$ cat src/rtl/hpdl_display_ctrl.sv
// hpdl_display_ctrl
//   Character-buffer display controller for NUM_DEVICES chained HPDL-1414
//   modules (4 characters each). Accepts a byte stream, interprets control
//   codes (BKSP, CR, FF), folds lowercase to uppercase, optionally scrolls,
//   and continuously refreshes the displays over a shared bus with a
//   blinking cursor.
//
// Ports
//   CLK_i       system clock
//   RST_i       synchronous active-high reset
//   RX_VALID_i  byte strobe (transfer when RX_VALID_i && RX_READY_o)
//   RX_DATA_i   received byte
//   RX_READY_o  high when a byte can be accepted (IDLE only)
//   HPDL_D      character code to the displays
//   HPDL_A      digit address within a device (inverted position)
//   HPDL_WR_N   active-low per-device write strobes
//   CURSOR_o    cursor position 0..DEPTH (DEPTH = past the end)
module hpdl_display_ctrl #(
    parameter int NUM_DEVICES  = 4,
    parameter int CLK_DIV_LOG2 = 10,
    parameter int BLINK_LOG2   = 22,
    parameter int SCROLL_MODE  = 0
) (
    input  logic                                  CLK_i,
    input  logic                                  RST_i,
    input  logic                                  RX_VALID_i,
    input  logic [7:0]                            RX_DATA_i,
    output logic                                  RX_READY_o,
    output logic [6:0]                            HPDL_D,
    output logic [1:0]                            HPDL_A,
    output logic [NUM_DEVICES-1:0]                HPDL_WR_N,
    output logic [$clog2(4*NUM_DEVICES+1)-1:0]    CURSOR_o
);
    localparam int DEPTH = 4 * NUM_DEVICES;
    localparam int CW    = $clog2(DEPTH + 1);
    localparam int SW    = $clog2(DEPTH);

    typedef enum logic {ST_CLEAR, ST_IDLE} state_t;

    state_t                state;
    logic [6:0]            buffer [DEPTH];
    logic [SW-1:0]         clr_idx;
    logic [SW-1:0]         slot;
    logic [BLINK_LOG2-1:0] counter;

    logic [BLINK_LOG2-1:0] cnt_n;
    logic                  div_wrap;
    logic [SW-1:0]         slot_n;
    logic [NUM_DEVICES-1:0] wr_n_n;
    logic [6:0]            disp_d;
    logic                  accept;
    logic                  is_print;
    logic [6:0]            code;
    logic [CW-1:0]         cur_m1;

    // Refresh timing is evaluated for the counter value after this edge, so
    // the registered A/D/WR_N outputs line up with the slot they belong to.
    always_comb begin
        cnt_n    = counter + 1'b1;
        div_wrap = (counter[CLK_DIV_LOG2-1:0] == '1);
        slot_n   = slot;
        if (div_wrap) begin
            slot_n = (slot == SW'(DEPTH - 1)) ? '0 : slot + 1'b1;
        end

        wr_n_n = '1;
        for (int unsigned d = 0; d < NUM_DEVICES; d++) begin
            if (cnt_n[CLK_DIV_LOG2-1] && (d == 32'(slot_n >> 2))) begin
                wr_n_n[d] = 1'b0;
            end
        end

        disp_d = buffer[slot_n];
        if ((CW'(slot_n) == CURSOR_o) && cnt_n[BLINK_LOG2-1]) begin
            disp_d = 7'h5F;
        end

        accept   = RX_VALID_i && RX_READY_o;
        code     = RX_DATA_i[6:0];
        is_print = 1'b0;
        if (RX_DATA_i >= 8'h20 && RX_DATA_i <= 8'h5F) begin
            is_print = 1'b1;
        end else if (RX_DATA_i >= 8'h61 && RX_DATA_i <= 8'h7A) begin
            is_print = 1'b1;
            code     = RX_DATA_i[6:0] - 7'h20;
        end

        cur_m1 = CURSOR_o - 1'b1;
    end

    always_ff @(posedge CLK_i) begin
        if (RST_i) begin
            state      <= ST_CLEAR;
            clr_idx    <= '0;
            CURSOR_o   <= '0;
            RX_READY_o <= 1'b0;
            counter    <= '0;
            slot       <= '0;
            HPDL_D     <= 7'h20;
            HPDL_A     <= 2'b11;
            HPDL_WR_N  <= '1;
        end else begin
            counter   <= cnt_n;
            slot      <= slot_n;
            HPDL_WR_N <= wr_n_n;
            if (div_wrap) begin
                HPDL_A <= ~slot_n[1:0];
                HPDL_D <= disp_d;
            end

            case (state)
                ST_CLEAR: begin
                    buffer[clr_idx] <= 7'h20;
                    if (clr_idx == SW'(DEPTH - 1)) begin
                        clr_idx    <= '0;
                        CURSOR_o   <= '0;
                        RX_READY_o <= 1'b1;
                        state      <= ST_IDLE;
                    end else begin
                        clr_idx <= clr_idx + 1'b1;
                    end
                end
                ST_IDLE: begin
                    if (accept) begin
                        if (is_print) begin
                            if (CURSOR_o != CW'(DEPTH)) begin
                                buffer[CURSOR_o[SW-1:0]] <= code;
                                CURSOR_o <= CURSOR_o + 1'b1;
                            end else if (SCROLL_MODE != 0) begin
                                for (int unsigned i = 0; i < DEPTH - 1; i++) begin
                                    buffer[i] <= buffer[i + 1];
                                end
                                buffer[DEPTH-1] <= code;
                            end
                        end else begin
                            case (RX_DATA_i)
                                8'h08: begin
                                    if (CURSOR_o != '0) begin
                                        CURSOR_o <= cur_m1;
                                        buffer[cur_m1[SW-1:0]] <= 7'h20;
                                    end
                                end
                                8'h0D: CURSOR_o <= '0;
                                8'h0C: begin
                                    state      <= ST_CLEAR;
                                    clr_idx    <= '0;
                                    RX_READY_o <= 1'b0;
                                end
                                default: ;
                            endcase
                        end
                    end
                end
                default: state <= ST_CLEAR;
            endcase
        end
    end
endmodule

$ cat config.mk
export PLATFORM = asap7
export DESIGN_NAME = hpdl_display_ctrl
export DESIGN_NICKNAME = d
export VERILOG_FILES = /design/src/rtl/hpdl_display_ctrl.sv
export SDC_FILE = /design/constraint.sdc
export NUM_CORES = 1
export LEC_CHECK = 0
export ABC_CLOCK_PERIOD_IN_PS = 640
export BUFFER_PORTS_ARGS = -buffer_cell BUFx2_ASAP7_75t_R
export CAP_MARGIN = 10
export CORE_MARGIN = 1.5
export CORE_UTILIZATION = 45
export CORNER = TC
export DETAILED_ROUTE_END_ITERATION = 16
export MAX_ROUTING_LAYER = M5
export PLACE_DENSITY = 0.62
export REMOVE_ABC_BUFFERS = 1
export SYNTH_ARGS = -nofsm -noshare
export SYNTH_HDL_FRONTEND = slang
export SYNTH_SLANG_ARGS = --single-unit
$ cat constraint.sdc
# times in ps, capacitances in fF
create_clock -name CLK_i -period 640 [get_ports CLK_i]
set_input_delay 0 -clock CLK_i [delete_from_list [all_inputs] [get_ports CLK_i]]
set_output_delay 0 -clock CLK_i [all_outputs]
set_load 1 [all_outputs]
# == Yosys cells after proc, flatten, opt, wreduce, memory -nomap -nowiden ==
# Memories as Yosys holds them, arrays and structs flattened.
# Cells that the tools add are included.
# op_classes
add_sub_neg,6
magnitude_cmp,4
n_eq_ne,18
n_mux,55
bitwise,2
n_reduce_logical,15
# op_table
op,n
2-to-1 mux 7 bit,5
logical NOT 32 bit,1
2-to-1 mux 1 bit,32
2-to-1 mux 4 bit,8
2-to-1 mux 5 bit,5
"equality test 8 x 4 -> 1 bit, second input constant",3
"adder 22 x 1 -> 22 bit, second input constant",1
case mux 5 bit (2 select lines),2
"less-or-equal comparator 8 x 7 -> 1 bit, second input constant",2
OR reduction 7 bit,2
"equality test 10 bit, second input constant",1
"adder 4 x 1 -> 4 bit, second input constant",2
"equality test 4 bit, second input constant",2
">= comparator 8 x 6 -> 1 bit, second input constant",1
">= comparator 8 x 7 -> 1 bit, second input constant",1
logical AND 1 bit,8
case mux 4 bit (2 select lines),1
"subtractor 7 x 6 -> 7 bit, second input constant",1
"adder 5 x 1 -> 5 bit, second input constant",1
equality test 4 x 5 -> 1 bit,1
"!= test 5 bit, second input constant",1
AND reduction 5 bit,1
nonzero test 5 bit,1
"subtractor 5 x 1 -> 5 bit, second input constant",1
12 further kinds,16
# totals
register_bits,50
ram_bits,112
word_cells,110
mem_count,1
# memory_table
memory,depth,word_bits,read_ports,rd_clocked_by_memory_dff,wr,line_no,rtl
buffer,16,7,1,0,1,41,logic [6:0] buffer [DEPTH];

# == Logic depth before layout (Yosys ltp) ==
# Gate-level depths: netlist of the first run.
# logic_depth
ltp_word,12
depth_mapped,12
ltp_nobuf,8

# == Worst setup path before layout of the first run ==
# OpenSTA, ideal clock, no wires.
# synth_path
path_kind,reg2reg
startpoint,reg counter[0]
endpoint,reg HPDL_D[0]
setup_ps,20.4
arrival_time_ps,421.0
required_ps,619.6
slack_ps,198.7
path_stages_with_launch,10
path_buffers,1
synth_period_minus_slack_ps,441.3
path_cell_list,DFFHQNx1 > OR4x1 > BUFx3 > OR3x1 > OR5x1 > OR5x1 > XOR2x2 > AND4x1 > OR2x2 > AO221x1
# synth_via
elab_chain_cells,5
word_cells_on_any_way,7
# synth_lines
item,line_no,rtl
"start, declared",44,logic [BLINK_LOG2-1:0] counter;
"start signal, assigned",103,counter <= cnt_n;
"parallel branches: the longest is 5 deep, another holds adder 22 x 1 -> 22 bit",--,
"end signal, assigned",108,HPDL_D <= disp_d;
"end, declared",29,"output logic [6:0] HPDL_D,"
# Several ways; the timed one is not identified.
# A chain may end at the register's enable or synchronous reset.

# == Worst setup path after layout of the first run ==
# layout_path
startpoint,reg CURSOR_o[2]
endpoint,mem buffer[6][5]
# layout_via
elab_chain_cells,10
word_cells_on_any_way,24
# layout_lines
item,line_no,rtl
"start, declared",32,output logic [$clog2(4*NUM_DEVICES+1)-1:0] CURSOR_o
"start signal, assigned",128,CURSOR_o <= CURSOR_o + 1'b1;
"start signal, assigned",139,CURSOR_o <= cur_m1;
!= test 5 bit or nonzero test 5 bit (tied branches),"126, 138",
"2-to-1 mux 1 bit, on equally long branches","126, 138",
"2-to-1 mux 1 bit, on equally long branches","125, 136",
"2-to-1 mux 1 bit, on equally long branches","124, 125",
"2-to-1 mux 1 bit, on equally long branches","111, 124",
"2-to-1 mux 1 bit, on equally long branches","92, 111",
"2-to-1 mux 1 bit, on equally long branches","127, 92",
OR reduction 7 bit (no line) or 2-to-1 mux 1 bit (tied branches),--,
2-to-1 mux 7 bit (no line) (tied with other cells) (2 in series),--,
"end, declared",41,
# Parallel ways exist; a longest one is shown, timed or not.

==> metrics.cfg, run 1 <==
[synth]
ys_seq_elements = 162
yosysMostFrequentCell = DFFHQNx1
yosysSeqAreaShare_pct = 39.80
synth.distinct_cells = 35
yosys-top-cells-count = 162 x DFFHQNx1, 127 x OR3x1, 114 x NAND2x1
synthArstFlopShare_pct = 0
synth_top_area_share_pct = 39.80
synth-main-ff-cell = DFFHQNx1
synth.largest_area_cell = DFFHQNx1
synth_area_leaders = DFFHQNx1 40%, OAI21x1 11%, OR3x1 9.4%, NAND2x1 8.4%, BUFx2 3.4%
synth-warning-count = 1
avgSynthCellArea_um2 = 0.1314
synth_cells = 903
netlist_area_um2 = 118.7

[clocking]
clk_latency_ps = 86
cts_resized = 0
postCtsSetupBuffers = 0
clk_pin_slew_worst_paths_ps = 18
cts_tree = done
cts.sinks = 162
htree_levels = 4
clk_path_buf_depth = 2
cts_hold_buf = 6
root_buffer = BUFx4
cts_buffers = 17

[cells_and_area]
layout-drive-gt1-share_pct = 19.89
fillers = 1324
area_growth_pct = 7.284
final_area_um2 = 127.3
diodes = 0
nets = 918

[drt]
drc = 0
dr_total_vias = 8213
ant_nets = 0
post_drt_via_cell_ratio = 7.912
initialDrtViolationCount = 208
first_pass_iters = 4
post_drt_wl_per_cell_um = 2.402
routed_wirelength_mm = 2.493

[sta]
hold_violations = 0
setup_tns_ps = 0
worst_pin_slew_ps = 249.5
period_minus_slack_ps = 531.2
finalClockSkew_ps = 6.286
holdWs_ps = 6.368
slew_violations = 0
setup_slack_ps = 108.8
clock.fmax_mhz = 1883
min_period_over_period_pct = 82.99
setup_viol = 0
slew_headroom_pct = 22.04
rsz0062_at_grt = false

[critical_path]
start_kind = register
arrival_ps = 602
critical_path_class = register to register
r2r_setup_slack_ps = 109
worstReg2RegEnd = buffer[6][5]$_DFFE_PP_
crit_path_end_kind = register
r2r-start = CURSOR_o[2]$_SDFFE_PP0P_
required_ps = 711
reg2regPathDepth = 8
cp_max_fo = 28

[place]
hpwlAfterDp_mm = 1.696
pre_cts_ws_ps = 116.4
portBuffers = 29
dpl-instance-area_um2 = 120.7
place_congestion = 0.6101

[floorplanning]
core_um2 = 258.1
fp.dieArea_um2 = 370.2
die_h_um = 19.24
io_pins = 30
initial_core_util_pct = 45.99
rows = 59
die_w_um = 19.24

[power]
p_clk_share_pct = 38.5
pwr-share-comb_pct = 8.5
p_sw_share_pct = 26.50
powerDensity_mw_per_mm2 = 5602
ir_drop_mv = 2.075
switching_power_mw = 0.1891
p_total_mw = 0.7134
p_seq_share_pct = 53.0
p_leak_nw = 119.1
power.internal_mw = 0.5242

[global_route]
grt_util_all_layers_pct = 10.68
grt_pass1_wl_mm = 3.882
gr-total-overflow = 0
grt_max_degree = 38
grt_pass1_vias = 7355

[job]
drv_cap = 0

[hold_path]
min_from = RST_i
hold_depth = 5
min_path_type = primary input to register
holdPathEnd = CURSOR_o[4]$_SDFFE_PP0P_

[status]
status = finished, final reports clean

==> critical path: stages, from the launching register on <==
cell and delay [ps]:
DFFHQNx1 87, AND5x1 45, OR5x1 59, OR2x2 40, OA211x2 43, AO221x1 31
OR3x1 108, NOR2x2 52, OA21x2 33
==> worst max-delay path by stage <==
stage                                   startpoint                      to  slack, ps  depth (start not counted)
final                     CURSOR_o[2]$_SDFFE_PP0P_  buffer[6][5]$_DFFE_PP_        109                          8
after CTS                 CURSOR_o[2]$_SDFFE_PP0P_  buffer[2][5]$_DFFE_PP_        115                          8
after global placement    CURSOR_o[2]$_SDFFE_PP0P_  buffer[2][5]$_DFFE_PP_        122                          8
after global routing      CURSOR_o[2]$_SDFFE_PP0P_  buffer[2][5]$_DFFE_PP_        100                          8
after floorplan              counter[0]$_SDFF_PP0_  HPDL_D[0]$_SDFFE_PP0P_        100                          8
after detailed placement  CURSOR_o[2]$_SDFFE_PP0P_  buffer[2][5]$_DFFE_PP_        116                          8
==> flip-flops by register name, indices dropped and copies added, names as in the netlist <==
register	flops
clr_idx	4
state	1
RX_READY_o	1
HPDL_D	7
HPDL_A	2
buffer	112
CURSOR_o	5
HPDL_WR_N	4
slot	4
counter	22
==> stage by stage <==
step | instances | util (%)
2_1_floorplan | 843 | -
3_3_place_gp | 999 | 46.71
3_5_place_dp | 1000 | 46.79
4_1_cts | 1038 | 49.34
5_1_grt | 1038 | 49.34
6_report | 1038 | 49.34
==> kinds of logic after synthesis <==
group                     count (synthesis)  share of synthesized area, %
xor gates and xnor gates                 19                         2.567
AOI/OAI and AO/OA                       246                         24.00
DFF                                     162                         39.80
buffers and inverters                   112                         5.859
and+or+nand+nor                         364                         27.77
==> power groups by stage <==
stage / Combinational, mW / Sequential (mW) / Clock, mW
6_report: 0.0603 / 0.378 / 0.275
5_1_grt: 0.0637 / 0.380 / 0.285
4_1_cts: 0.0604 / 0.379 / 0.277
3_5_place_dp: 0.0600 / 0.389 / 0
3_3_place_gp: 0.0589 / 0.389 / 0
2_1_floorplan: 0.0508 / 0.386 / 0
==> cell type report <==
cell class / count / area [µm²] / share of cell area, %
multi-input combinational: 629 / 64.50 / 50.65
inverter: 52 / 2.274 / 1.786
clock inverter: 13 / 2.245 / 1.763
tap: 118 / 3.441 / 2.702
clock buffer: 19 / 3.922 / 3.080
sequential: 162 / 47.24 / 37.10
timing repair buffer: 45 / 3.718 / 2.920
==> per-layer routing <==
layer	track usage (%)	vias up	wire length, µm
M7	-	-	0
M6	-	0	0
M5	1.381	0	31
M4	1.522	36	151
M3	16.32	337	1222
M2	20.59	4636	1088
M1	-	3204	-
==> placed cells by master, fill, tap and decap left out, types with 2 or more instances in the layout <==
master / n
DFFHQNx1: 162
OR3x1: 127
NAND2x1: 114
OAI21x1: 108
INVx1: 52
OA21x2: 37
BUFx2: 35
AO21x1: 34
AND3x1: 29
NOR2x1: 24
AO221x1: 23
AND2x2: 20
BUFx10: 18
XNOR2x2: 14
AO32x1: 14
OR2x2: 12
AND4x1: 9
OA211x2: 9
OR5x1: 8
OR4x1: 7
AOI21x1: 7
AND5x1: 7
BUFx3: 7
XOR2x2: 5
NOR2x2: 4
INVx5: 4
AO22x1: 3
OA222x2: 3
INVx6: 3
OAI22x1: 2
AOI211x1: 2
NOR3x1: 2
CKINVDCx6p67: 2
INVx3: 2
CKINVDCx5p33: 2
Power figures use the tool's default switching activity.
==> run 2: changes to the inputs <==
--- a/config.mk
+++ b/config.mk
@@ -5,7 +5,7 @@
 export SDC_FILE = /design/constraint.sdc
 export NUM_CORES = 1
 export LEC_CHECK = 0
-export ABC_CLOCK_PERIOD_IN_PS = 640
+export ABC_CLOCK_PERIOD_IN_PS = 550
 export BUFFER_PORTS_ARGS = -buffer_cell BUFx2_ASAP7_75t_R
 export CAP_MARGIN = 10
 export CORE_MARGIN = 1.5
==> constraint.sdc (replaced) <==
# times in ps, capacitances in fF
create_clock -name CLK_i -period 550 [get_ports CLK_i]
set_input_delay 0 -clock CLK_i [delete_from_list [all_inputs] [get_ports CLK_i]]
set_output_delay 0 -clock CLK_i [all_outputs]
set_load 1 [all_outputs]
==> run 2 against run 1 <==
Against the previous run: clock skew increased by 0.22 ps; die area unchanged; sequential share of layout area about the same; clock-buffer cell count increased by 3; largest cell class unchanged; final cell count increased by 0.48%; flip-flop and latch count unchanged; first-iteration DRC count increased by 8.7%; critical endpoint is now HPDL_D[3]$_SDFFE_PP0P_.
==> metrics.cfg, run 2 (synthesis results as in run 1) <==
[status]
status = finished, final reports clean

[global_route]
grt_max_degree = 39
grt_pass1_vias = 7249
grt_util_all_layers_pct = 10.74
gr-total-overflow = 0
grt_pass1_wl_mm = 3.913

[sta]
holdWs_ps = 7.559
rsz0062_at_grt = false
hold_violations = 0
setup_tns_ps = 0
period_minus_slack_ps = 476.4
setup_viol = 0
worst_pin_slew_ps = 178.4
clock.fmax_mhz = 2099
slew_violations = 0
slew_headroom_pct = 44.25
min_period_over_period_pct = 86.62
finalClockSkew_ps = 6.503
setup_slack_ps = 73.60

[critical_path]
r2r-start = counter[0]$_SDFF_PP0_
worstReg2RegEnd = HPDL_D[3]$_SDFFE_PP0P_
crit_path_end_kind = register
r2r_setup_slack_ps = 74
arrival_ps = 547
critical_path_class = register to register
start_kind = register
reg2regPathDepth = 8
required_ps = 621
cp_max_fo = 9

[clocking]
clk_path_buf_depth = 2
cts_buffers = 17
cts_resized = 0
clk_pin_slew_worst_paths_ps = 18
root_buffer = BUFx4
htree_levels = 4
cts_tree = done
cts.sinks = 162
clk_latency_ps = 87

[cells_and_area]
layout.cells.non_filler = 1043
most-common-layout-cells = 162 x DFFHQNx1, 127 x OR3x1, 114 x NAND2x1
multi_input_area_um2 = 64.50
area_growth_pct = 7.382
layout_commonest_cell = DFFHQNx1
final_area_um2 = 127.5
largest_reg_flops = 112
fillers = 1337
top_regs = buffer x112, counter x22, HPDL_D x7
fin_util_pct = 49.39
layout-drive-gt1-share_pct = 20.32
nets = 923
seqCellArea_um2 = 47.24
diodes = 0
regMostFlops = buffer

[drt]
post_drt_via_cell_ratio = 7.869
m3_length_mm = 1.211
dr_total_vias = 8207
ant_nets = 0
initialDrtViolationCount = 226
wl_m4_um = 140
first_pass_iters = 4
drc = 0
routed_wirelength_mm = 2.501
highest_layer = M5
post_drt_wl_per_cell_um = 2.398
wl_m2_mm = 1.109

[power]
ir_drop_mv = 2.954
powerDensity_mw_per_mm2 = 6642
p_total_mw = 0.8466
p_leak_nw = 120.6

[place]
hpwlAfterDp_mm = 1.706
place_congestion = 0.6163
pre_cts_ws_ps = 74.90
portBuffers = 29
dp.cells = 1006
dpl-instance-area_um2 = 121.2

[floorplanning]
rows = 59
core_um2 = 258.1
io_pins = 30
fp.dieArea_um2 = 370.2
die_w_um = 19.24
initial_core_util_pct = 45.99
die_h_um = 19.24

[hold_path]
hold_depth = 7
min_from = RX_VALID_i
holdPathEnd = CURSOR_o[3]$_SDFFE_PP0P_
min_path_type = primary input to register

[job]
drv_cap = 0

## run 2: cell types whose count changed in the layout (fill, tap and decap cells not counted)
cell          change
BUFx10            -1
BUFx24            +1
BUFx3             +5
CKINVDCx6p67      -1
CKINVDCx5p33      -2
BUFx6f            +3
## run 2: routing by layer
| layer | GRT usage, % | vias to the layer above |
|---|---|---|
| M1 | - | 3213 |
| M2 | 20.72 | 4619 |
| M3 | 16.17 | 340 |
| M4 | 1.638 | 35 |
| M5 | 1.577 | 0 |
| M6 | - | 0 |
| M7 | - | - |
## run 2: area by class of cell
cell class                 count  share of cell area [%]
timing repair buffer          50                   3.226
inverter                      52                   1.784
sequential                   162                   37.06
tap                          118                   2.700
multi-input combinational    629                   50.61
clock inverter                10                  0.9838
clock buffer                  22                   3.638
## run 2: where the power goes
part,total [mW],internal (mW),switching (mW)
Sequential,0.439,0.409,0.0300
Clock,0.337,0.187,0.150
Combinational,0.0700,0.0366,0.0333
Total,0.847,0.633,0.213
## run 2: repair_timing
action	4_1_cts	5_1_grt
endpoints found under the hold margin	15	0
hold buffers	5	0
setup buffers	0	0
## run 2: critical path, cell delays in order, from the launching register on
cell	delay, ps
DFFHQNx1	68
OR4x1	69
OR3x1	58
OR5x1	69
OR5x1	58
XOR2x2	39
AND4x1	34
OR2x2	30
AO221x1	32
## run 2: worst max path at each step
stage                        endpoint  cells past startpoint                   from
2_1_floorplan  HPDL_D[0]$_SDFFE_PP0P_                      8  counter[0]$_SDFF_PP0_
3_3_place_gp   HPDL_D[4]$_SDFFE_PP0P_                      8  counter[0]$_SDFF_PP0_
3_5_place_dp   HPDL_D[3]$_SDFFE_PP0P_                      8  counter[0]$_SDFF_PP0_
4_1_cts        HPDL_D[3]$_SDFFE_PP0P_                      8  counter[0]$_SDFF_PP0_
5_1_grt        HPDL_D[2]$_SDFFE_PP0P_                      8  counter[0]$_SDFF_PP0_
6_report       HPDL_D[3]$_SDFFE_PP0P_                      8  counter[0]$_SDFF_PP0_
==> run 3: changes to the inputs <==
--- a/config.mk
+++ b/config.mk
@@ -5,6 +5,7 @@
 export SDC_FILE = /design/constraint.sdc
 export NUM_CORES = 1
 export LEC_CHECK = 0
+export ABC_AREA = 1
 export ABC_CLOCK_PERIOD_IN_PS = 550
 export BUFFER_PORTS_ARGS = -buffer_cell BUFx2_ASAP7_75t_R
 export CAP_MARGIN = 10
@@ -13,7 +14,7 @@
 export CORNER = TC
 export DETAILED_ROUTE_END_ITERATION = 16
 export MAX_ROUTING_LAYER = M5
-export PLACE_DENSITY = 0.62
+export PLACE_DENSITY = 0.61
 export REMOVE_ABC_BUFFERS = 1
 export SYNTH_ARGS = -nofsm -noshare
 export SYNTH_HDL_FRONTEND = slang
==> run 3 against run 2 <==
Against the previous run: utilization shrank 1.3 points; worst setup slack lost 11 ps; clock-buffer cell count grew 2; combinational power grew to 2.5 times the previous value; critical path type unchanged.
==> metrics.cfg, run 3 <==
[cells_and_area]
layout-drive-gt1-share_pct = 15.09
regMostFlops = buffer
fillers = 1765
diodes = 0
nets = 1284
top_regs = buffer x112, counter x22, HPDL_D x7
largest_reg_flops = 112
fin_util_pct = 48.13
most-common-layout-cells = 187 x AOI21x1, 170 x INVx1, 168 x NAND2x1
layout_commonest_cell = AOI21x1
area_growth_pct = 5.121
multi_input_area_um2 = 91.62
seqCellArea_um2 = 47.24

[drt]
ant_nets = 0
drc = 0
first_pass_iters = 2
wl_m4_um = 164
initialDrtViolationCount = 133
routed_wirelength_mm = 3.069
wl_m2_mm = 1.396
post_drt_via_cell_ratio = 6.967
post_drt_wl_per_cell_um = 2.158
m3_length_mm = 1.471
dr_total_vias = 9907

[clocking]
cts.sinks = 162
postCtsSetupBuffers = 0
clk_pin_slew_worst_paths_ps = 19
cts_buffers = 17
cts_tree = done
root_buffer = BUFx4
clk_latency_ps = 88
clk_path_buf_depth = 2
htree_levels = 4

[critical_path]
slowest_stage = DFFHQNx1
endpoint = buffer[6][2]$_DFFE_PP_
r2r_setup_slack_ps = 63
start_kind = register
cpPeakStageDelay_ps = 81
cp_cell_sequence = INVx5 -> NOR2x1 -> NAND2x2 -> NOR2x2 -> NOR2x2 -> NAND3x2 -> AND2x2 -> OAI21x1 -> NAND2x2 -> NAND2x2 -> BUFx3 -> NOR3x1 -> NOR2x1
crit_top_cell = NAND2x2
crit_path_end_kind = register
r2r-start = CURSOR_o[2]$_SDFFE_PP0P_
required_ps = 622
cp_max_fo = 28
arrival_ps = 559
critical_path_class = register to register
worstReg2RegEnd = buffer[6][2]$_DFFE_PP_
crit_start = CURSOR_o[2]$_SDFFE_PP0P_
reg2regPathDepth = 13

[floorplanning]
io_pins = 30
initial_core_util_pct = 45.78
rows = 68
die_w_um = 21.65
core_um2 = 342.0
fp.dieArea_um2 = 468.9
die_h_um = 21.65

[synth]
yosys-top-cells-count = 187 x AOI21x1, 170 x INVx1, 168 x NAND2x1
synth-warning-count = 1
synth_cells = 1263
avgSynthCellArea_um2 = 0.1240
yosysSeqAreaShare_pct = 30.16
synth_top_area_share_pct = 30.16
synth_area_leaders = DFFHQNx1 30%, AOI21x1 14%, NOR3x1 10%, NAND2x1 9.4%, NOR2x1 8.6%
synthArstFlopShare_pct = 0
netlist_area_um2 = 156.6
synth-main-ff-cell = DFFHQNx1
yosysMostFrequentCell = AOI21x1
synth.largest_area_cell = DFFHQNx1
synth.distinct_cells = 36
ys_seq_elements = 162

[sta]
min_period_over_period_pct = 88.60
slew_headroom_pct = 34.80
setup_viol = 0
finalClockSkew_ps = 6.783
worst_pin_slew_ps = 208.6
clock.fmax_mhz = 2052
period_minus_slack_ps = 487.3
rsz0062_at_grt = false
slew_violations = 0
hold_violations = 0

[hold_path]
hold_depth = 6
min_path_type = primary input to register

[global_route]
grt_pass1_wl_mm = 4.806
grt_max_degree = 57
grt_util_all_layers_pct = 10.61
grt_pass1_vias = 8960
gr-total-overflow = 0

[power]
powerDensity_mw_per_mm2 = 5948
ir_drop_mv = 2.453
p_leak_nw = 146.4
p_total_mw = 0.9792

[job]
drv_cap = 0

[place]
place_congestion = 0.6167
hpwlAfterDp_mm = 2.020
portBuffers = 29

[status]
status = finished, final reports clean

-- run 3: changes by cell type after synthesis, sizes merged, moves of 69 or more --
cell	before	now
NOR2	28	163
NAND2	114	183
INV	52	185
OR3	127	8
AOI21	7	187
NOR3	2	99
-- run 3: area by class of cell --
class                      instances  area share (%)
multi-input combinational        835           55.65
sequential                       162           28.70
inverter                         185           5.155
timing repair buffer              72           4.145
clock buffer                      24           3.428
tap                              136           2.409
clock inverter                     8          0.5137
-- run 3: how the worst min path moves through the flow --
stage                            start                  endpoint  slack [ps]
final                     RX_DATA_i[0]   clr_idx[3]$_SDFFE_PP0P_           6
after global routing      RX_DATA_i[0]   buffer[14][0]$_DFFE_PP_           3
after CTS                        RST_i        slot[3]$_SDFF_PP0_           2
after detailed placement         RST_i  CURSOR_o[3]$_SDFFE_PP0P_          53
after global placement           RST_i  CURSOR_o[3]$_SDFFE_PP0P_          52
after floorplan                  RST_i  CURSOR_o[3]$_SDFFE_PP0P_          -5
-- run 3: layer usage --
layer	track usage (%)	vias up	share of wire (%)
M6	-	0	0
M7	-	-	0
M3	16.04	299	48
M4	1.846	29	5.3
M1	-	4019	-
M2	20.42	5560	45
M5	1.266	0	1.2
-- run 3: cell families (layout without fill, tap and decap cells) --
logic type | after synthesis | count (layout) | share of synthesized area (%)
AND/OR/NAND/NOR | 522 | 522 | 35.51
AO/OA/AOI/OAI | 309 | 309 | 22.59
buffers and inverters | 266 | 289 | 11.33
flip-flops | 162 | 162 | 30.16
XOR/XNOR | 4 | 4 | 0.4096
-- run 3: critical path, delay by kind of cell (launching register included) --
kind | cells | cell delay [ps]
flops | 1 | 81
simple gates | 10 | 250
buf+inv | 2 | 98
compound gates | 1 | 18
-- run 3: timing repair --
action,in CTS,in global routing
hold buffers,6,1
hold endpoints to repair,18,1
resized for setup,0,0
setup endpoints to repair,0,0
-- run 3: stage by stage --
stage / worst slack, ps / hold WS (ps) / cells / instance area (µm²) / TNS [ps]
final: 62.70 / 5.988 / 1422 / 164.6 / 0
after global placement: 66.71 / 52.25 / 1383 / 157.6 / 0
after global routing: 41.90 / 2.508 / 1422 / 164.6 / 0
after detailed placement: 66.53 / 52.57 / 1383 / 157.6 / 0
after CTS: 67.77 / 1.655 / 1421 / 164.6 / 0
after floorplan: -39.19 / -5.291 / 1182 / 147.3 / -271.0
-- run 3: power by group --
group / internal [mW] / switching (mW) / total [mW]
logic: 0.0623 / 0.113 / 0.176
clock network: 0.227 / 0.153 / 0.380
registers: 0.413 / 0.0105 / 0.424
